This design was run with modified .lib files in place of the original ASAP7 PDK's. Gate delays, capacitances and power were changed (see the excerpt below), so these are not the results of the original ASAP7. The PDK's .lef, .gds and wire RC files are unchanged.

$ cat src/rtl/seq_arith_pkg.sv
// Shared definitions for the sequential arithmetic unit (shift-add multiplier and restoring divider).
package seq_arith_pkg;

  localparam int DEFAULT_WIDTH = 4;

  typedef enum logic [1:0] {
    IDLE = 2'd0,
    CALC = 2'd1,
    FIN  = 2'd2
  } arith_state_e;

endpackage

$ cat src/rtl/seq_divider_if.sv
// Start/done bus between a requester and the sequential divider.
interface seq_divider_if
  import seq_arith_pkg::*;
#(
  parameter int WIDTH = DEFAULT_WIDTH
);

  // start is accepted on a rising clk edge where start && ready; operands are captured on
  // that edge only. done pulses for one cycle when quotient/remainder/div_by_zero become
  // valid, and those stay held until the next accepted start.
  logic             start;
  logic [WIDTH-1:0] dividend;
  logic [WIDTH-1:0] divisor;
  logic             ready;
  logic             done;
  logic [WIDTH-1:0] quotient;
  logic [WIDTH-1:0] remainder;
  logic             div_by_zero;

  modport master (
    output start, dividend, divisor,
    input  ready, done, quotient, remainder, div_by_zero
  );

  modport slave (
    input  start, dividend, divisor,
    output ready, done, quotient, remainder, div_by_zero
  );

endinterface

$ cat src/rtl/seq_divider_div_sub_step.sv
// One restoring-division trial subtract: shifted partial remainder minus divisor.
module div_sub_step
  import seq_arith_pkg::*;
#(
  parameter int WIDTH = DEFAULT_WIDTH
) (
  input  logic [WIDTH:0]   shifted,
  input  logic [WIDTH-1:0] divisor,
  output logic [WIDTH-1:0] rem_next,
  output logic             q_bit
);

  logic [WIDTH:0] diff;

  // Subtraction as an add of the inverted, zero-extended divisor with carry-in 1.
  assign diff     = shifted + {1'b1, ~divisor} + {{WIDTH{1'b0}}, 1'b1};
  assign q_bit    = ~diff[WIDTH];
  assign rem_next = q_bit ? diff[WIDTH-1:0] : shifted[WIDTH-1:0];

endmodule

$ cat src/rtl/seq_divider.sv
// Sequential restoring divider, one subtract-and-shift per cycle, WIDTH iterations.
// Define SEQ_DIV_SIGNED_EN for two's-complement operands (truncating division).
module seq_divider
  import seq_arith_pkg::*;
#(
  parameter int WIDTH = DEFAULT_WIDTH
) (
  input  logic         clk,
  input  logic         rst,
  seq_divider_if.slave bus,
  output arith_state_e dbg_state
);

  localparam int CNT_W = $clog2(WIDTH + 1);

  arith_state_e     state;
  logic [CNT_W-1:0] cnt;
  logic [WIDTH-1:0] p;
  logic [WIDTH-1:0] q;
  logic [WIDTH-1:0] dvs;
  logic [WIDTH-1:0] quo_r;
  logic [WIDTH-1:0] rem_r;
  logic             dbz_r;
  logic             done_r;
  logic             ready_r;

  logic [WIDTH-1:0] rem_next;
  logic [WIDTH-1:0] q_next;
  logic             q_bit;
  logic [WIDTH-1:0] dividend_mag;
  logic [WIDTH-1:0] divisor_mag;
  logic [WIDTH-1:0] quo_fix;
  logic [WIDTH-1:0] rem_fix;

  div_sub_step #(.WIDTH(WIDTH)) u_step (
    .shifted  ({p, q[WIDTH-1]}),
    .divisor  (dvs),
    .rem_next (rem_next),
    .q_bit    (q_bit)
  );

  assign q_next = {q[WIDTH-2:0], q_bit};

`ifdef SEQ_DIV_SIGNED_EN
  logic neg_q;
  logic neg_r;

  // Iterate on magnitudes; the most-negative value's magnitude fits as an unsigned pattern.
  assign dividend_mag = bus.dividend[WIDTH-1] ? ~bus.dividend + WIDTH'(1) : bus.dividend;
  assign divisor_mag  = bus.divisor[WIDTH-1]  ? ~bus.divisor  + WIDTH'(1) : bus.divisor;
  assign quo_fix      = neg_q ? ~q_next   + WIDTH'(1) : q_next;
  assign rem_fix      = neg_r ? ~rem_next + WIDTH'(1) : rem_next;

  always_ff @(posedge clk) begin
    if (rst) begin
      neg_q <= 1'b0;
      neg_r <= 1'b0;
    end else if (state == IDLE && bus.start) begin
      neg_q <= bus.dividend[WIDTH-1] ^ bus.divisor[WIDTH-1];
      neg_r <= bus.dividend[WIDTH-1];
    end
  end
`else
  assign dividend_mag = bus.dividend;
  assign divisor_mag  = bus.divisor;
  assign quo_fix      = q_next;
  assign rem_fix      = rem_next;
`endif

  always_ff @(posedge clk) begin
    if (rst) begin
      state   <= IDLE;
      cnt     <= '0;
      p       <= '0;
      q       <= '0;
      dvs     <= '0;
      quo_r   <= '0;
      rem_r   <= '0;
      dbz_r   <= 1'b0;
      done_r  <= 1'b0;
      ready_r <= 1'b1;
    end else begin
      case (state)
        IDLE: begin
          done_r <= 1'b0;
          if (bus.start) begin
            ready_r <= 1'b0;
            p       <= '0;
            q       <= dividend_mag;
            dvs     <= divisor_mag;
            if (bus.divisor == '0) begin
              state  <= FIN;
              cnt    <= '0;
              done_r <= 1'b1;
              quo_r  <= '1;
              rem_r  <= bus.dividend;
              dbz_r  <= 1'b1;
            end else begin
              state <= CALC;
              cnt   <= CNT_W'(WIDTH);
              quo_r <= '0;
              rem_r <= '0;
              dbz_r <= 1'b0;
            end
          end
        end
        CALC: begin
          p   <= rem_next;
          q   <= q_next;
          cnt <= cnt - CNT_W'(1);
          // Results land with the last step so they are valid in the FIN cycle with done.
          if (cnt == CNT_W'(1)) begin
            state  <= FIN;
            done_r <= 1'b1;
            quo_r  <= quo_fix;
            rem_r  <= rem_fix;
          end
        end
        FIN: begin
          done_r  <= 1'b0;
          ready_r <= 1'b1;
          state   <= IDLE;
        end
        default: begin
          state   <= IDLE;
          done_r  <= 1'b0;
          ready_r <= 1'b1;
        end
      endcase
    end
  end

  assign bus.ready       = ready_r;
  assign bus.done        = done_r;
  assign bus.quotient    = quo_r;
  assign bus.remainder   = rem_r;
  assign bus.div_by_zero = dbz_r;
  assign dbg_state       = state;

endmodule

$ cat src/flat_wrapper.sv
// flat-port wrapper written by rule: the top's interface ports become plain ports
module seq_divider_flat import seq_arith_pkg::*;
#(
  parameter int WIDTH = DEFAULT_WIDTH
)
  (clk, rst, dbg_state, bus_start, bus_dividend, bus_divisor, bus_ready, bus_done, bus_quotient, bus_remainder, bus_div_by_zero);
  seq_divider_if #(.WIDTH(WIDTH)) bus_i ();
  input  logic clk;
  input  logic rst;
  output arith_state_e dbg_state;
  input wire logic [$bits(bus_i.start)-1:0] bus_start;
  input wire logic [$bits(bus_i.dividend)-1:0] bus_dividend;
  input wire logic [$bits(bus_i.divisor)-1:0] bus_divisor;
  output wire logic [$bits(bus_i.ready)-1:0] bus_ready;
  output wire logic [$bits(bus_i.done)-1:0] bus_done;
  output wire logic [$bits(bus_i.quotient)-1:0] bus_quotient;
  output wire logic [$bits(bus_i.remainder)-1:0] bus_remainder;
  output wire logic [$bits(bus_i.div_by_zero)-1:0] bus_div_by_zero;
  assign bus_i.start = bus_start;
  assign bus_i.dividend = bus_dividend;
  assign bus_i.divisor = bus_divisor;
  assign bus_ready = bus_i.ready;
  assign bus_done = bus_i.done;
  assign bus_quotient = bus_i.quotient;
  assign bus_remainder = bus_i.remainder;
  assign bus_div_by_zero = bus_i.div_by_zero;
  seq_divider #(.WIDTH(WIDTH)) u_core (.clk(clk), .rst(rst), .bus(bus_i), .dbg_state(dbg_state));
endmodule
$ cat config.mk
export PLATFORM = asap7
export DESIGN_NAME = seq_divider_flat
export DESIGN_NICKNAME = d
export VERILOG_FILES = /design/src/rtl/seq_arith_pkg.sv /design/src/rtl/seq_divider_if.sv /design/src/rtl/seq_divider_div_sub_step.sv /design/src/rtl/seq_divider.sv /design/src/flat_wrapper.sv
export SDC_FILE = /design/constraint.sdc
export NUM_CORES = 1
export LEC_CHECK = 0
export BUFFER_PORTS_ARGS = -buffer_cell BUFx2_ASAP7_75t_R
export CAP_MARGIN = 20
export CORE_MARGIN = 0.75
export CORE_UTILIZATION = 35
export CORNER = WC
export DETAILED_ROUTE_END_ITERATION = 8
export GPL_TIMING_DRIVEN = 0
export MAX_ROUTING_LAYER = M5
export PLACE_DENSITY = 0.52
export SETUP_SLACK_MARGIN = 10.0
export SKIP_LAST_GASP = 1
export SLEW_MARGIN = 20
export SYNTH_ARGS = -nofsm -noshare
export SYNTH_HDL_FRONTEND = slang
export SYNTH_SLANG_ARGS = --single-unit
export WC_NLDM_LIB_FILES = /design/modified/asap7sc7p5t_AO_RVT_SS_nldm_211120.lib /design/modified/asap7sc7p5t_INVBUF_RVT_SS_nldm_220122.lib /design/modified/asap7sc7p5t_OA_RVT_SS_nldm_211120.lib /design/modified/asap7sc7p5t_SIMPLE_RVT_SS_nldm_211120.lib /design/modified/asap7sc7p5t_SEQ_RVT_SS_nldm_220123.lib
$ cat constraint.sdc
# times in ps, capacitances in fF
create_clock -name clk -period 800 [get_ports clk]
set_clock_uncertainty 20 [all_clocks]
set_input_delay 80 -clock clk [delete_from_list [all_inputs] [get_ports clk]]
set_output_delay 80 -clock clk [all_outputs]
set_load 2 [all_outputs]
$ cat asap7_excerpts/config.mk
# From asap7/config.mk (excerpt)
# The design's config.mk overrides what is set with ?=.
export DONT_USE_CELLS          = *x1p*_ASAP7* *xp*_ASAP7*
export DONT_USE_CELLS          += SDF* ICG*
export IO_PLACER_H             ?= M4
export IO_PLACER_V             ?= M5
export MIN_ROUTING_LAYER       ?= M2
export MIN_CLK_ROUTING_LAYER   ?= M4
export MAX_ROUTING_LAYER       ?= M7
$ cat asap7_excerpts/tech.lef
# From asap7/lef/asap7_tech_1x_201209.lef (excerpt)
LAYER M1
  TYPE ROUTING ;
  DIRECTION VERTICAL ;
  PITCH 0.036 ;
  WIDTH 0.018 ;
END M1
LAYER M2
  TYPE ROUTING ;
  DIRECTION HORIZONTAL ;
  WIDTH 0.018 ;
  PITCH 0.045 0.036 ;
END M2
LAYER M3
  TYPE ROUTING ;
  DIRECTION VERTICAL ;
  PITCH 0.036 ;
  WIDTH 0.018 ;
END M3
LAYER M4
  TYPE ROUTING ;
  DIRECTION HORIZONTAL ;
  PITCH 0.048 ;
  WIDTH 0.024 ;
END M4
LAYER M5
  TYPE ROUTING ;
  DIRECTION VERTICAL ;
  PITCH 0.048 ;
  WIDTH 0.024 ;
END M5
LAYER M6
  TYPE ROUTING ;
  DIRECTION HORIZONTAL ;
  PITCH 0.064 ;
  WIDTH 0.032 ;
END M6
LAYER M7
  TYPE ROUTING ;
  DIRECTION VERTICAL ;
  PITCH 0.064 ;
  WIDTH 0.032 ;
  TYPE ROUTING ;
  DIRECTION VERTICAL ;
END M7
# From asap7/lef/asap7sc7p5t_28_R_1x_220121a.lef (excerpt)
SITE asap7sc7p5t
  CLASS CORE ;
  SIZE 0.054 BY 0.270 ;
END asap7sc7p5t
$ cat asap7_excerpts/setRC.tcl
# From asap7/setRC.tcl (excerpt)
# kohm/um and fF/um, for estimates until the routed wires are extracted.
set_layer_rc -layer M2 -resistance 4.62311E-02 -capacitance 1.84542E-01
set_layer_rc -layer M3 -resistance 3.63251E-02 -capacitance 1.53955E-01
set_layer_rc -layer M4 -resistance 2.03083E-02 -capacitance 1.89434E-01
set_layer_rc -layer M5 -resistance 1.93005E-02 -capacitance 1.71593E-01
set_layer_rc -layer M6 -resistance 1.18619E-02 -capacitance 1.76146E-01
set_layer_rc -layer M7 -resistance 1.25311E-02 -capacitance 1.47030E-01
set_wire_rc -signal -resistance 3.23151E-02 -capacitance 1.73323E-01
set_wire_rc -clock -resistance 5.13971E-02 -capacitance 1.44549E-01
$ cat asap7_excerpts/modified/cells.lib
/* modified .lib (not the original values) */
/* Excerpt of the modified library that the flow read. It holds, for a selection of cell families,
   the type with the most instances after synthesis of the first run. It also covers part of the
   worst setup path after layout of the first run. Delay tables are given for some arcs of that
   path, cut to the rows and columns near its slews and loads. Where several tables fit an arc's
   edges, the slowest sets its delay; tables that set no delay on this path are left out. Further
   tables are examples, with their first few index points only. All files have the units and
   conditions of the first. Everything else is left out. */
/* /design/modified/asap7sc7p5t_AO_RVT_SS_nldm_211120.lib (modified) */
library (asap7sc7p5t_AO_RVT_SS_nldm_211120) {
  delay_model : table_lookup;
  capacitive_load_unit (1,ff);
  leakage_power_unit : "1pW";
  time_unit : "1ps";
  voltage_unit : "1V";
  nom_voltage : 0.63;
  lu_table_template (delay_template_7x7_x1) {
    variable_1 : input_net_transition;
    variable_2 : total_output_net_capacitance;
  }
  cell (AO21x1_ASAP7_75t_R) {
    area : 0.08748;
    leakage_power () {
      value : 1021.16;
    }
    pin (Y) {
      direction : output;
      function : "(A1 * A2) + (B)";
      max_capacitance : 46.08;
      timing () {
        related_pin : "A1";
        timing_sense : positive_unate;
        timing_type : combinational;
        cell_rise (delay_template_7x7_x1) {
          index_1 ("5, 10");
          index_2 ("0.72, 1.44, 2.88");
          values ( \
            "25.5116, 30.9403, 40.9421", \
            "26.8171, 32.249, 42.2494" \
          );
        }
      }
    }
    pin (A1) {
      direction : input;
      capacitance : 0.432185;
    }
    pin (A2) {
      direction : input;
      capacitance : 0.443732;
    }
    pin (B) {
      direction : input;
      capacitance : 0.444478;
    }
  }
}
/* /design/modified/asap7sc7p5t_INVBUF_RVT_SS_nldm_220122.lib (modified) */
library (asap7sc7p5t_INVBUF_RVT_SS_nldm_211120) {
  lu_table_template (delay_template_7x7_x1) {
    variable_1 : input_net_transition;
    variable_2 : total_output_net_capacitance;
  }
  cell (BUFx2_ASAP7_75t_R) {
    area : 0.0729;
    leakage_power () {
      value : 1753.89;
    }
    pin (Y) {
      direction : output;
      function : "A";
      max_capacitance : 92.16;
      timing () {
        related_pin : "A";
        timing_sense : positive_unate;
        timing_type : combinational;
        cell_rise (delay_template_7x7_x1) {
          index_1 ("5, 10, 20");
          index_2 ("1.44, 2.88");
          values ( \
            "33.4377, 40.6956", \
            "36.0368, 43.3271", \
            "40.9589, 48.1834" \
          );
        }
      }
    }
    pin (A) {
      direction : input;
      capacitance : 0.450785;
    }
  }
  cell (INVx1_ASAP7_75t_R) {
    area : 0.04374;
    leakage_power () {
      value : 332.364;
    }
    pin (Y) {
      direction : output;
      function : "!A";
      max_capacitance : 46.08;
      timing () {
        related_pin : "A";
        timing_sense : negative_unate;
        timing_type : combinational;
        cell_fall (delay_template_7x7_x1) {
          index_1 ("40, 80");
          index_2 ("1.44, 2.88");
          values ( \
            "25.8869, 35.1166", \
            "35.4804, 48.4306" \
          );
        }
      }
    }
    pin (A) {
      direction : input;
      capacitance : 0.434075;
    }
  }
}
/* /design/modified/asap7sc7p5t_OA_RVT_SS_nldm_211120.lib (modified) */
library (asap7sc7p5t_OA_RVT_SS_nldm_211120) {
  lu_table_template (delay_template_7x7_x1) {
    variable_1 : input_net_transition;
    variable_2 : total_output_net_capacitance;
  }
  power_lut_template (power_template_7x7_x1) {
    variable_1 : input_transition_time;
    variable_2 : total_output_net_capacitance;
  }
  cell (OA211x2_ASAP7_75t_R) {
    area : 0.11664;
    leakage_power () {
      value : 1301.94;
    }
    pin (Y) {
      direction : output;
      function : "(A1 * B * C) + (A2 * B * C)";
      max_capacitance : 92.16;
      internal_power () {
        related_pin : "C";
        when : "(!A1 * A2 * B)";
        rise_power (power_template_7x7_x1) {
          index_1 ("5, 10");
          index_2 ("1.44, 2.88, 5.76");
          values ( \
            "0.121131, 0.124306, 0.128819", \
            "0.120562, 0.123745, 0.128301" \
          );
        }
      }
    }
    pin (A1) {
      direction : input;
      capacitance : 0.352964;
    }
    pin (A2) {
      direction : input;
      capacitance : 0.375494;
    }
    pin (B) {
      direction : input;
      capacitance : 0.284655;
    }
    pin (C) {
      direction : input;
      capacitance : 0.292622;
    }
  }
  cell (OA31x2_ASAP7_75t_R) {
    area : 0.2187;
    pin (Y) {
      direction : output;
      function : "(A1 * B1) + (A2 * B1) + (A3 * B1)";
      max_capacitance : 92.16;
      timing () {
        related_pin : "A2";
        timing_sense : positive_unate;
        timing_type : combinational;
        cell_rise (delay_template_7x7_x1) {
          index_1 ("20, 40, 80");
          index_2 ("1.44, 2.88, 5.76");
          values ( \
            "35.9747, 41.3232, 50.4139", \
            "41.929, 47.2624, 56.2359", \
            "52.0376, 57.4726, 66.5913" \
          );
        }
      }
    }
    pin (A1) {
      direction : input;
      capacitance : 0.640497;
    }
    pin (A2) {
      direction : input;
      capacitance : 0.643819;
    }
    pin (A3) {
      direction : input;
      capacitance : 0.78319;
    }
    pin (B1) {
      direction : input;
      capacitance : 0.363603;
    }
  }
}
/* /design/modified/asap7sc7p5t_SIMPLE_RVT_SS_nldm_211120.lib (modified) */
library (asap7sc7p5t_SIMPLE_RVT_SS_nldm_211120) {
  lu_table_template (delay_template_7x7_x1) {
    variable_1 : input_net_transition;
    variable_2 : total_output_net_capacitance;
  }
  power_lut_template (power_template_7x7_x1) {
    variable_1 : input_transition_time;
    variable_2 : total_output_net_capacitance;
  }
  cell (AND2x2_ASAP7_75t_R) {
    area : 0.08748;
    pin (Y) {
      direction : output;
      function : "(A * B)";
      max_capacitance : 92.16;
      timing () {
        related_pin : "A";
        timing_sense : positive_unate;
        timing_type : combinational;
        cell_fall (delay_template_7x7_x1) {
          index_1 ("20, 40, 80");
          index_2 ("1.44, 2.88");
          values ( \
            "46.4217, 52.7413", \
            "56.2742, 62.5701", \
            "72.4055, 79.0137" \
          );
        }
      }
    }
    pin (A) {
      direction : input;
      capacitance : 0.357997;
    }
    pin (B) {
      direction : input;
      capacitance : 0.39231;
    }
  }
  cell (AND4x1_ASAP7_75t_R) {
    area : 0.10206;
    leakage_power () {
      value : 954.546;
    }
    pin (Y) {
      direction : output;
      function : "(A * B * C * D)";
      max_capacitance : 46.08;
    }
    pin (A) {
      direction : input;
      capacitance : 0.442449;
    }
    pin (B) {
      direction : input;
      capacitance : 0.408753;
    }
    pin (C) {
      direction : input;
      capacitance : 0.405847;
    }
    pin (D) {
      direction : input;
      capacitance : 0.421185;
    }
  }
  cell (FAx1_ASAP7_75t_R) {
    area : 0.20412;
    leakage_power () {
      value : 2557.92;
    }
    pin (CON) {
      direction : output;
      function : "(!A * !B) + (!A * !CI) + (!B * !CI)";
      max_capacitance : 46.08;
      timing () {
        related_pin : "CI";
        timing_sense : negative_unate;
        timing_type : combinational;
        when : "(A * !B)";
        cell_fall (delay_template_7x7_x1) {
          index_1 ("80, 160, 320");
          index_2 ("0.72, 1.44");
          values ( \
            "63.2476, 76.1954", \
            "83.4887, 101.897", \
            "110.686, 134.774" \
          );
        }
      }
    }
    pin (SN) {
      direction : output;
      function : "(A * B * !CI) + (A * !B * CI) + (!A * B * CI) + (!A * !B * !CI)";
      max_capacitance : 46.08;
    }
    pin (A) {
      direction : input;
      capacitance : 1.12655;
    }
    pin (B) {
      direction : input;
      capacitance : 1.23265;
    }
    pin (CI) {
      direction : input;
      capacitance : 0.935387;
    }
  }
  cell (NAND2x1_ASAP7_75t_R) {
    area : 0.08748;
    leakage_power () {
      value : 815.92;
    }
    pin (Y) {
      direction : output;
      function : "(!A) + (!B)";
      max_capacitance : 46.08;
      timing () {
        related_pin : "A";
        timing_sense : negative_unate;
        timing_type : combinational;
        cell_rise (delay_template_7x7_x1) {
          index_1 ("20, 40");
          index_2 ("0.72, 1.44");
          values ( \
            "32.1091, 39.6909", \
            "42.7347, 51.4178" \
          );
        }
      }
      internal_power () {
        related_pin : "B";
        rise_power (power_template_7x7_x1) {
          index_1 ("5, 10, 20");
          index_2 ("0.72, 1.44, 2.88");
          values ( \
            "0.205929, 0.21237, 0.217056", \
            "0.197472, 0.205537, 0.211123", \
            "0.190904, 0.195255, 0.203398" \
          );
        }
      }
    }
    pin (A) {
      direction : input;
      capacitance : 0.665927;
    }
    pin (B) {
      direction : input;
      capacitance : 0.6656;
    }
  }
  cell (NOR2x1_ASAP7_75t_R) {
    area : 0.08748;
    leakage_power () {
      value : 730.366;
    }
    pin (Y) {
      direction : output;
      function : "(!A * !B)";
      max_capacitance : 46.08;
      timing () {
        related_pin : "A";
        timing_sense : negative_unate;
        timing_type : combinational;
        cell_rise (delay_template_7x7_x1) {
          index_1 ("5, 10");
          index_2 ("0.72, 1.44");
          values ( \
            "18.5465, 24.7311", \
            "20.7171, 26.9477" \
          );
        }
      }
    }
    pin (A) {
      direction : input;
      capacitance : 0.714556;
    }
    pin (B) {
      direction : input;
      capacitance : 0.726297;
    }
  }
  cell (OR3x1_ASAP7_75t_R) {
    area : 0.08748;
    leakage_power () {
      value : 624.905;
    }
    pin (Y) {
      direction : output;
      function : "(A) + (B) + (C)";
      max_capacitance : 46.08;
      timing () {
        related_pin : "B";
        timing_sense : positive_unate;
        timing_type : combinational;
        cell_rise (delay_template_7x7_x1) {
          index_1 ("20, 40, 80");
          index_2 ("0.72, 1.44, 2.88, 5.76");
          values ( \
            "34.5347, 41.2573, 54.1772, 79.5854", \
            "42.594, 49.4328, 62.3497, 87.7791", \
            "53.4205, 60.2696, 73.2794, 98.8465" \
          );
        }
      }
    }
    pin (A) {
      direction : input;
      capacitance : 0.549179;
    }
    pin (B) {
      direction : input;
      capacitance : 0.510903;
    }
    pin (C) {
      direction : input;
      capacitance : 0.511424;
    }
  }
  cell (XNOR2x2_ASAP7_75t_R) {
    area : 0.16038;
    leakage_power () {
      value : 2525.57;
    }
    pin (Y) {
      direction : output;
      function : "(A * B) + (!A * !B)";
      max_capacitance : 92.16;
      timing () {
        related_pin : "B";
        timing_sense : positive_unate;
        timing_type : combinational;
        when : "A";
        cell_fall (delay_template_7x7_x1) {
          index_1 ("80, 160");
          index_2 ("1.44, 2.88, 5.76");
          values ( \
            "53.8101, 59.2879, 68.0754", \
            "64.8519, 70.6839, 79.9116" \
          );
        }
      }
    }
    pin (A) {
      direction : input;
      capacitance : 0.839038;
    }
    pin (B) {
      direction : input;
      capacitance : 0.798676;
    }
  }
}
/* /design/modified/asap7sc7p5t_SEQ_RVT_SS_nldm_220123.lib (modified) */
library (asap7sc7p5t_SEQ_RVT_SS_nldm_220123) {
  lu_table_template (delay_template_7x7) {
    variable_1 : input_net_transition;
    variable_2 : total_output_net_capacitance;
  }
  power_lut_template (passive_power_template_7x1) {
    variable_1 : input_transition_time;
  }
  cell (DFFHQNx1_ASAP7_75t_R) {
    area : 0.2916;
    leakage_power () {
      value : 2550.07;
    }
    pin (QN) {
      direction : output;
      function : "IQN";
      max_capacitance : 46.08;
      timing () {
        related_pin : "CLK";
        timing_sense : non_unate;
        timing_type : rising_edge;
        cell_rise (delay_template_7x7) {
          index_1 ("40, 80, 160");
          index_2 ("1.44, 2.88");
          values ( \
            "100.355, 114.495", \
            "112.062, 126.205", \
            "128.676, 142.82" \
          );
        }
      }
    }
    pin (CLK) {
      direction : input;
      capacitance : 0.428772;
      internal_power () {
        when : "(!D * !QN)";
        fall_power (passive_power_template_7x1) {
          index_1 ("5, 10");
          values ( \
            "0.591206, 0.588451" \
          );
        }
      }
    }
    pin (D) {
      direction : input;
      capacitance : 0.503737;
    }
    ff (IQN,IQNN) {
      clocked_on : "CLK";
      next_state : "!D";
    }
  }
}
The following results are with the modified .lib, not the original.
# --- Use of the excerpt's cells after synthesis of the first run ---
synth_cell_usage:
  columns: ["cell_type", "count", "total_area_um2"]
  rows:
  - ["DFFHQNx1", 28, 8.165]
  - ["INVx1", 26, 1.137]
  - ["OA211x2", 18, 2.100]
  - ["NAND2x1", 15, 1.312]
  - ["AO21x1", 14, 1.225]
  - ["BUFx2", 12, 0.875]
  - ["OA31x2", 9, 1.968]
  - ["AND4x1", 9, 0.919]
  - ["AND2x2", 6, 0.525]
  - ["OR3x1", 6, 0.525]
  - ["NOR2x1", 5, 0.437]
  - ["FAx1", 2, 0.408]
  - ["XNOR2x2", 1, 0.160]
  - ["other types (22)", 62, 7.203]
  - ["all cells", 213, 26.958]

# --- Worst setup path after layout of the first run, arc by arc ---
# With extracted wires. A load is pins plus wire; the timer also models wire resistance, so a delay can differ from the table's value at that load.
layout_path_start:
  path_type: "register -> register"
  launch_clock_arrival_ps: 107.9
layout_path_arcs:
  columns: ["cell_type", "arc", "edge_in_out", "input_wire_delay_ps", "input_slew_ps", "load_fF", "arc_delay_ps"]
  rows:
  - ["DFFHQNx1", "CLK -> QN", "rise -> rise", 0.0, 101.2, 2.15, 123.3]
  - ["INVx1", "A -> Y", "rise -> fall", 0.3, 55.8, 1.87, 32.9]
  - ["AND2x2", "A -> Y", "fall -> fall", 0.1, 36.0, 1.24, 53.4]
  - ["FAx1", "CI -> CON", "fall -> rise", 0.1, 21.5, 3.15, 96.8]
  - ["FAx1", "CI -> CON", "rise -> fall", 0.2, 183.4, 0.90, 92.2]
  - ["XNOR2x2", "B -> Y", "fall -> fall", 0.1, 108.0, 1.86, 59.2]
  - ["OR4x1", "D -> Y", "fall -> fall", 0.3, 22.3, 0.71, 82.2]
  - ["NAND2x1", "A -> Y", "fall -> rise", 0.0, 29.9, 0.94, 39.8]
  - ["OR3x1", "B -> Y", "rise -> rise", 0.1, 42.8, 1.65, 52.0]
  - ["OA31x2", "A2 -> Y", "rise -> rise", 0.2, 40.0, 0.65, 39.0]
layout_capture:
  t_arrival_ps: 780.1
  required_time_ps: 873.8
  setup_slack_ps: 93.6

The following results are with the modified .lib, not the original.
==> results_dict.tcl, run 1 <==
set metrics [dict create \
    fin_crit_sh_pct 88.3 \
    routed_wl_um 532 \
    ys_types 35 \
    final_common_cell "BUFx2" \
    dieArea_um2 106 \
    leakage_nw 266 \
    grtUsageTotal_pct 8.06 \
    ir_worst_vdd_v 0.000678 \
    port-buffer-count 22 \
    seq_area_um2 8.16 \
    antenna_cells 0 \
    cp-end-kind "flop" \
    clk_pin_slew_worst_paths_ps 112 \
    hp-class "input pin to flop" \
    path_class "flop to flop" \
    gp_congestion 0.628 \
    status "finished clean" \
    use_m2_pct 15.4 \
    grt_setup_unrepaired "no" \
    initial_utilization_pct 35.7 \
    final_hold_viol_count 0 \
    final_cell_mix "BUFx2, DFFHQNx1, INVx1, OA211x2, NAND2x1" \
    ys_warn_count 1 \
    setup_viol 0 \
    arrival_ps 780 \
    synthFlopType "DFFHQNx1" \
    synthesis.area_um2 27.0 \
    final_cell_area_um2 31.1 \
    dp_hpwl_um 408 \
    clock_path_buffers 2 \
    worstPathMaxFanout 5 \
    vias 1983 \
    slowest_delay_ps 123 \
    cts_made_buffers 3 \
    tns_ps 0 \
    cts_setup_buffers 0 \
    ctsResizeCount 0 \
    m4_usage_pct 1.69 \
    root_buffer "BUFx2" \
    first_global_vias 1753 \
    grtUsagem3_pct 11.8 \
    die_y_um 10.3 \
    wl_per_cell_um 1.73 \
    tritoncts "built" \
    slew_viol_final 0 \
    grt-busiest-layer "M2" \
    drtIter0Drc 61 \
    grt.overflow.total 0 \
    ys_seq_area_share_pct 30.3 \
    synth_nets 226 \
    firstDrtPassIters 2 \
    grt_max_degree 17 \
    min_period_ps 706 \
    core_um2 75.6 \
    syn_avg_cell_area_um2 0.127 \
    fill_cells 395 \
    vias_per_cell 6.44 \
    placedCellCount 299 \
    synth_async_sr_flop_share_pct 0 \
    die_w_um 10.3 \
    worst_pin_slew_ps 183 \
    cp_cell_sequence "INVx1, AND2x2, FAx1, FAx1, XNOR2x2, OR4x1, NAND2x1, OR3x1, OA31x2" \
    hold_buffers 2 \
    cp.required_ps 874 \
    num_rows 32 \
    cts_sinks 28 \
    start_kind "flop" \
    fin_util_pct 41.1 \
    grt_first_pass_wirelength_um 857 \
    power_density_mw_per_mm2 3000 \
    finalNetCount 258 \
    netlist_instances 213 \
    multiInputGateArea_um2 15.1 \
    ant_nets 0 \
    io_pins 24 \
    cap_violations 0 \
    fmax_mhz 1420 \
    placed_area_um2 30.4 \
    ctsHtreeMaxLevel 1 \
    drive_above_1_share_pct 46.7 \
    drc 0 \
    synth_seq_cells 28 \
    clock_latency_ps 108 \
    cpMostUsedCell "FAx1" \
    slowest_stage "DFFHQNx1" \
    slew_headroom_pct 42.7 \
    final_cells 308 \
    area_growth_pct 15.4 \
]
-- layout make-up --
class                           instances  area share (%)
Multi-Input combinational cell        133            48.7
Sequential cell                        28            26.3
Buffer                                 21            6.47
Timing Repair Buffer                   27            6.33
Tap cell                               64            6.00
Inverter                               31            5.25
Clock buffer                            3           0.703
Clock inverter                          1           0.281
-- worst paths after layout --
path              cells past startpoint  slack (ps)                   start                     end
setup reg to reg                      9          94           u_core.dvs[0]             u_core.p[3]
hold reg to reg                       1          72  u_core.bus.quotient[2]  u_core.bus.quotient[2]
hold / removal                        3           7                     rst  u_core.bus.quotient[1]
setup / recovery                      9          94           u_core.dvs[0]             u_core.p[3]
-- routing by layer --
layer	wire length (um)	part of all wire (%)
M2	253	48
M3	246	46
M4	25	4.7
M5	7	1.3
M6	0	0
M7	0	0
-- synth_stat cells (2+ instances only) --
| cell type | n | area share (%) |
|---|---|---|
| OR4x1 | 2 | 0.76 |
| AND5x1 | 2 | 0.87 |
| OR2x2 | 2 | 0.65 |
| BUFx6f | 3 | 1.6 |
| BUFx3 | 5 | 1.6 |
| MAJx2 | 2 | 0.97 |
| OA31x2 | 9 | 7.3 |
| OR5x1 | 2 | 0.87 |
| BUFx2 | 12 | 3.2 |
| INVx1 | 26 | 4.2 |
| OA21x2 | 13 | 4.9 |
| AOI21x1 | 3 | 1.3 |
| INVx4 | 2 | 0.65 |
| AOI211x1 | 6 | 3.9 |
| FAx1 | 2 | 1.5 |
| DFFHQNx1 | 28 | 30 |
| NAND2x1 | 15 | 4.9 |
| AND2x2 | 6 | 1.9 |
| AO21x1 | 14 | 4.5 |
| OR3x1 | 6 | 1.9 |
| AND3x1 | 8 | 2.6 |
| AND4x1 | 9 | 3.4 |
| OA211x2 | 18 | 7.8 |
| AND4x2 | 3 | 1.3 |
| NOR2x1 | 5 | 1.6 |
-- kinds of logic (layout without fill, tap and decap cells) --
kind of cell,after synthesis,in the layout,share of synthesized area [%]
AO/OA/AOI/OAI,66,66,31.2
XOR/XNOR,1,1,0.595
adder cells (fa/ha/maj),4,4,2.49
buffers and inverters,52,83,13.5
flip-flops,28,28,30.3
AND/OR/NAND/NOR,62,62,21.9
-- critical path, delay by kind of cell, from the launching register on --
family                   cells  cell delay [ps]
AO/OA/AOI/OAI                1               39
XOR/XNOR                     1               59
adder cells (fa/ha/maj)      2              189
buffers and inverters        1               33
flip-flops                   1              123
AND/OR/NAND/NOR              4              227
-- state kept, by name, indices dropped and copies added (netlist names) --
signal / count
u_core.bus.done: 1
u_core.q: 4
u_core.bus.ready: 1
u_core.cnt: 3
u_core.dbg_state: 2
u_core.p: 4
u_core.bus.div_by_zero: 1
u_core.bus.quotient: 4
u_core.dvs: 4
u_core.bus.remainder: 4
-- where the power goes --
part	internal, mW	switching (mW)
sequential	0.0490	0.00223
clock	0.00270	0.0102
combinational	0.0151	0.0138
-- stage by stage --
| stage | hold slack [ps] | total power [mW] | setup WS [ps] |
|---|---|---|---|
| 2_1_floorplan | 68.4 | 0.0767 | 163 |
| 3_3_place_gp | 71.8 | 0.0818 | 108 |
| 3_5_place_dp | 71.5 | 0.0818 | 108 |
| 4_1_cts | 0.343 | 0.0939 | 92.4 |
| 5_1_grt | 9.69 | 0.0968 | 59.6 |
| 6_report | 6.72 | 0.0934 | 93.6 |
(Power assumes the default switching activity.)
==> inputs of run 2 (changes only) <==
--- a/config.mk
+++ b/config.mk
@@ -7,13 +7,14 @@
 export LEC_CHECK = 0
 export BUFFER_PORTS_ARGS = -buffer_cell BUFx2_ASAP7_75t_R
 export CAP_MARGIN = 20
+export CORE_ASPECT_RATIO = 1.25
 export CORE_MARGIN = 0.75
-export CORE_UTILIZATION = 35
+export CORE_UTILIZATION = 48
 export CORNER = WC
 export DETAILED_ROUTE_END_ITERATION = 8
 export GPL_TIMING_DRIVEN = 0
 export MAX_ROUTING_LAYER = M5
-export PLACE_DENSITY = 0.52
+export PLACE_DENSITY_LB_ADDON = 0.05
 export SETUP_SLACK_MARGIN = 10.0
 export SKIP_LAST_GASP = 1
 export SLEW_MARGIN = 20
The following results are with the modified .lib, not the original.
==> results_dict.tcl, run 2 (same netlist as run 1, synthesis figures left out) <==
set metrics [dict create \
    status "finished clean" \
    clock_path_buffers 2 \
    startpoint "u_core.dvs[0]" \
    vias_per_cell 6.45 \
    rrSetupSlack_ps 104 \
    cp_cell_sequence "INVx1, AND2x2, FAx1, FAx1, XNOR2x2, OR4x1, NAND2x1, OR3x1, OA31x2" \
    slowest_delay_ps 122 \
    dieArea_um2 81.0 \
    gp_congestion 0.544 \
    grt_max_degree 16 \
    final_cell_area_um2 30.8 \
    endpoint "u_core.bus.remainder[3]" \
    grt.overflow.total 0 \
    final_hold_viol_count 0 \
    cts_setup_buffers 0 \
    final_common_cell "BUFx2" \
    dp_hpwl_um 383 \
    setup_viol 0 \
    min_period_ps 696 \
    fin_util_pct 56.8 \
    ctsResizeCount 0 \
    slew_headroom_pct 44.6 \
    die_w_um 8.20 \
    start_kind "flop" \
    reg2reg_to "u_core.bus.remainder[3]" \
    slowest_stage "DFFHQNx1" \
    cap_violations 0 \
    antenna_cells 0 \
    worst_pin_slew_ps 177 \
    drive_above_1_share_pct 46.1 \
    initial_utilization_pct 49.7 \
    io_pins 24 \
    ctsHtreeMaxLevel 1 \
    wl_per_cell_um 1.69 \
    cts_made_buffers 3 \
    drtIter0Drc 85 \
    r2r_cells 9 \
    fmax_mhz 1440 \
    tns_ps 0 \
    finalNetCount 255 \
    fin_crit_sh_pct 87.0 \
    area_growth_pct 14.2 \
    cp-end-kind "flop" \
    routed_wl_um 508 \
    arrival_ps 774 \
    cp.required_ps 878 \
    vias 1941 \
    grtUsageTotal_pct 10.3 \
    final_cell_mix "BUFx2, DFFHQNx1, INVx1, OA211x2, NAND2x1" \
    worstPathMaxFanout 5 \
    firstDrtPassIters 4 \
    clk_pin_slew_worst_paths_ps 101 \
    placed_area_um2 30.3 \
    hp-class "input pin to flop" \
    cts_sinks 28 \
    drc 0 \
    dr_wl_m3_um 254 \
    slew_viol_final 0 \
    hold_buffers 1 \
    die_y_um 9.88 \
    cpMostUsedCell "FAx1" \
    clock_latency_ps 108 \
    port-buffer-count 22 \
    num_rows 30 \
    tritoncts "built" \
    regToRegStartpoint "u_core.dvs[0]" \
    finalPower_mw 0.0932 \
    leakage_nw 265 \
    first_global_vias 1795 \
    grt_first_pass_wirelength_um 831 \
    path_class "flop to flop" \
    power_density_mw_per_mm2 3030 \
    core_um2 54.2 \
    ir_worst_vdd_v 0.000661 \
    ant_nets 0 \
    root_buffer "BUFx2" \
    wl_m2_um 216 \
    m4_length_um 26 \
    grt_setup_unrepaired "no" \
]
run 2: through the flow:
| step | std cells | hold WS [ps] | setup slack [ps] |
|---|---|---|---|
| 3_5_place_dp | 295 | 70.8 | 117 |
| 5_1_grt | 301 | 0.736 | 79.2 |
| 2_1_floorplan | 213 | 68.4 | 163 |
| 4_1_cts | 300 | 4.90 | 99.5 |
| 6_report | 301 | 7.28 | 104 |
| 3_3_place_gp | 295 | 71.8 | 115 |
run 2: routing by layer:
| layer | part of all wire [%] | GRT usage, % | vias up |
|---|---|---|---|
| M1 | - | - | 797 |
| M7 | 0 | - | - |
| M4 | 5.1 | 1.38 | 14 |
| M2 | 43 | 18.3 | 1046 |
| M5 | 2.0 | 1.90 | 0 |
| M6 | 0 | - | 0 |
| M3 | 50 | 16.6 | 84 |
run 2: area by class of cell:
type / count / area, um^2
tap: 60 / 1.75
multi-input combinational: 133 / 15.1
timing repair buffer: 24 / 1.75
inverter: 31 / 1.63
buffer: 21 / 2.01
sequential: 28 / 8.16
fill: 313 / 23.4
clock buffer: 4 / 0.335
run 2: how the worst min path moves through the flow:
stage	from	endpoint	slack [ps]	cells past startpoint
final	bus_dividend[3]	u_core.bus.remainder[3]	7	3
after global routing	bus_dividend[1]	u_core.bus.remainder[1]	0.7	3
after CTS	bus_dividend[0]	u_core.bus.remainder[0]	5	3
after detailed placement	u_core.bus.quotient[1]	u_core.bus.quotient[1]	71	1
after global placement	u_core.bus.quotient[1]	u_core.bus.quotient[1]	72	1
after floorplan	u_core.bus.quotient[1]	u_core.bus.quotient[1]	68	1
run 2: critical path: cells and delay by family (launching register included):
kind	cells	cell delay [ps]
AO/OA/AOI/OAI	1	39
adder cells (fa/ha/maj)	2	184
flip-flops	1	122
buffers and inverters	1	34
AND/OR/NAND/NOR	4	227
XOR/XNOR	1	59
run 2: power by group:
| part | internal (mW) | switching, mW |
|---|---|---|
| Sequential | 0.0489 | 0.00221 |
| Clock | 0.00343 | 0.00968 |
| Combinational | 0.0150 | 0.0137 |
==> inputs of run 3 (changes only) <==
--- a/config.mk
+++ b/config.mk
@@ -9,7 +9,7 @@
 export CAP_MARGIN = 20
 export CORE_ASPECT_RATIO = 1.25
 export CORE_MARGIN = 0.75
-export CORE_UTILIZATION = 48
+export CORE_UTILIZATION = 35
 export CORNER = WC
 export DETAILED_ROUTE_END_ITERATION = 8
 export GPL_TIMING_DRIVEN = 0
The following results are with the modified .lib, not the original.
==> results_dict.tcl, run 3 (same netlist as run 1, synthesis figures left out) <==
set metrics [dict create \
    status "finished clean" \
    grt_first_pass_wirelength_um 886 \
    power_density_mw_per_mm2 3000 \
    hold_path_end "u_core.bus.done" \
    root_buffer "BUFx2" \
    cts_made_buffers 3 \
    first_global_vias 1823 \
    slowest_stage "DFFHQNx1" \
    rrSetupSlack_ps 97 \
    drtIter0Drc 69 \
    firstDrtPassIters 3 \
    grt.overflow.total 0 \
    ctsHtreeMaxLevel 1 \
    ir_worst_vdd_v 0.000673 \
    ant_nets 0 \
    path_class "flop to flop" \
    fmax_mhz 1420 \
    clock_latency_ps 112 \
    start_kind "flop" \
    num_rows 36 \
    final_common_cell "BUFx2" \
    tritoncts "built" \
    vias 1959 \
    regToRegStartpoint "u_core.q[3]" \
    arrival_ps 775 \
    setup_viol 0 \
    clk_pin_slew_worst_paths_ps 109 \
    min_period_ps 703 \
    multiInputGateArea_um2 15.1 \
    slowest_delay_ps 140 \
    cp_cell_sequence "AND2x2, FAx1, FAx1, XNOR2x2, OR4x1, NAND2x1, OR3x1, OA31x2" \
    worst_pin_slew_ps 188 \
    cp.required_ps 871 \
    final_hold_viol_count 0 \
    initial_utilization_pct 35.4 \
    clock_path_buffers 2 \
    die_w_um 9.35 \
    cpMostUsedCell "FAx1" \
    hold_ws_ps 9.65 \
    die_y_um 11.3 \
    ctsResizeCount 0 \
    cp-end-kind "flop" \
    slew_headroom_pct 41.1 \
    area_growth_pct 16.0 \
    drive_above_1_share_pct 46.5 \
    antenna_cells 0 \
    grtUsageTotal_pct 8.66 \
    slew_viol_final 0 \
    tns_ps 0 \
    fill_cells 413 \
    reg2reg_to "u_core.p[3]" \
    routed_wl_um 566 \
    port-buffer-count 22 \
    worstHoldStart "rst" \
    grt_max_degree 17 \
    r2r_cells 8 \
    wl_per_cell_um 1.80 \
    grt_setup_unrepaired "no" \
    dieArea_um2 106 \
    hp-class "input pin to flop" \
    core_um2 76.1 \
    vias_per_cell 6.22 \
    seq_area_um2 8.16 \
    final_cell_mix "BUFx2, DFFHQNx1, INVx1, OA211x2, NAND2x1" \
    cap_violations 0 \
    drc 0 \
    leakage_nw 266 \
    dp_hpwl_um 430 \
    worstPathMaxFanout 6 \
    io_pins 24 \
    fin_crit_sh_pct 87.9 \
    min_path_cells 3 \
    cts_sinks 28 \
    gp_congestion 0.581 \
    finalNetCount 257 \
]
==> run 3: power breakdown <==
part           total (mW)  internal [mW]  leakage (nW)  switching (mW)
registers          0.0513         0.0490          62.6         0.00229
logic              0.0293         0.0151           200          0.0140
clock network      0.0130        0.00271          3.30          0.0103
==> run 3: worst max path at each step <==
| stage | start | depth (start not counted) | end |
|---|---|---|---|
| 2_1_floorplan | u_core.dvs[0] | 9 | u_core.bus.remainder[3] |
| 3_3_place_gp | u_core.dvs[0] | 9 | u_core.p[3] |
| 3_5_place_dp | u_core.dvs[0] | 9 | u_core.p[3] |
| 4_1_cts | u_core.q[3] | 8 | u_core.p[3] |
| 5_1_grt | u_core.q[3] | 8 | u_core.p[3] |
| 6_report | u_core.q[3] | 8 | u_core.p[3] |
==> run 3: worst max-delay path, delay by kind of cell, from the launching register on <==
family,cells,cell delay [ps]
DFF,1,140
adders and majority gates,2,189
xor gates and xnor gates,1,58
and+or+nand+nor,4,234
AOI/OAI and AO/OA,1,40
==> run 3: layer usage <==
| layer | track usage [%] | wire length (um) | part of all wire, % |
|---|---|---|---|
| M2 | 15.7 | 250 | 44 |
| M3 | 13.8 | 281 | 50 |
| M4 | 0.968 | 22 | 3.9 |
| M5 | 1.52 | 12 | 2.1 |
| M6 | - | 0 | 0 |
| M7 | - | 0 | 0 |
==> run 3: timing repair <==
| action | 4_1_cts | 5_1_grt |
|---|---|---|
| hold buffers | 2 | 2 |
| hold endpoints to repair | 9 | 2 |
| setup buffers | 0 | 0 |
==> run 3: stage by stage <==
stage	cell area (um^2)	worst slack, ps	utilization, %	total power [mW]	std cells
3_5_place_dp	30.7	114	40.3	0.0820	307
2_1_floorplan	27.0	163	-	0.0767	213
4_1_cts	31.1	97.7	40.9	0.0945	313
6_report	31.3	96.9	41.1	0.0937	315
5_1_grt	31.3	72.7	41.1	0.0973	315
3_3_place_gp	30.7	111	40.3	0.0821	307
==> run 3: layout make-up <==
cell class | instances | share of cell area (%)
well taps | 72 | 6.72
clock inverters | 1 | 0.280
clock buffers | 3 | 0.700
inverters | 31 | 5.22
plain buffers | 21 | 6.44
flip-flops and latches | 28 | 26.1
repair buffers | 26 | 6.06
multi-input cells | 133 | 48.5
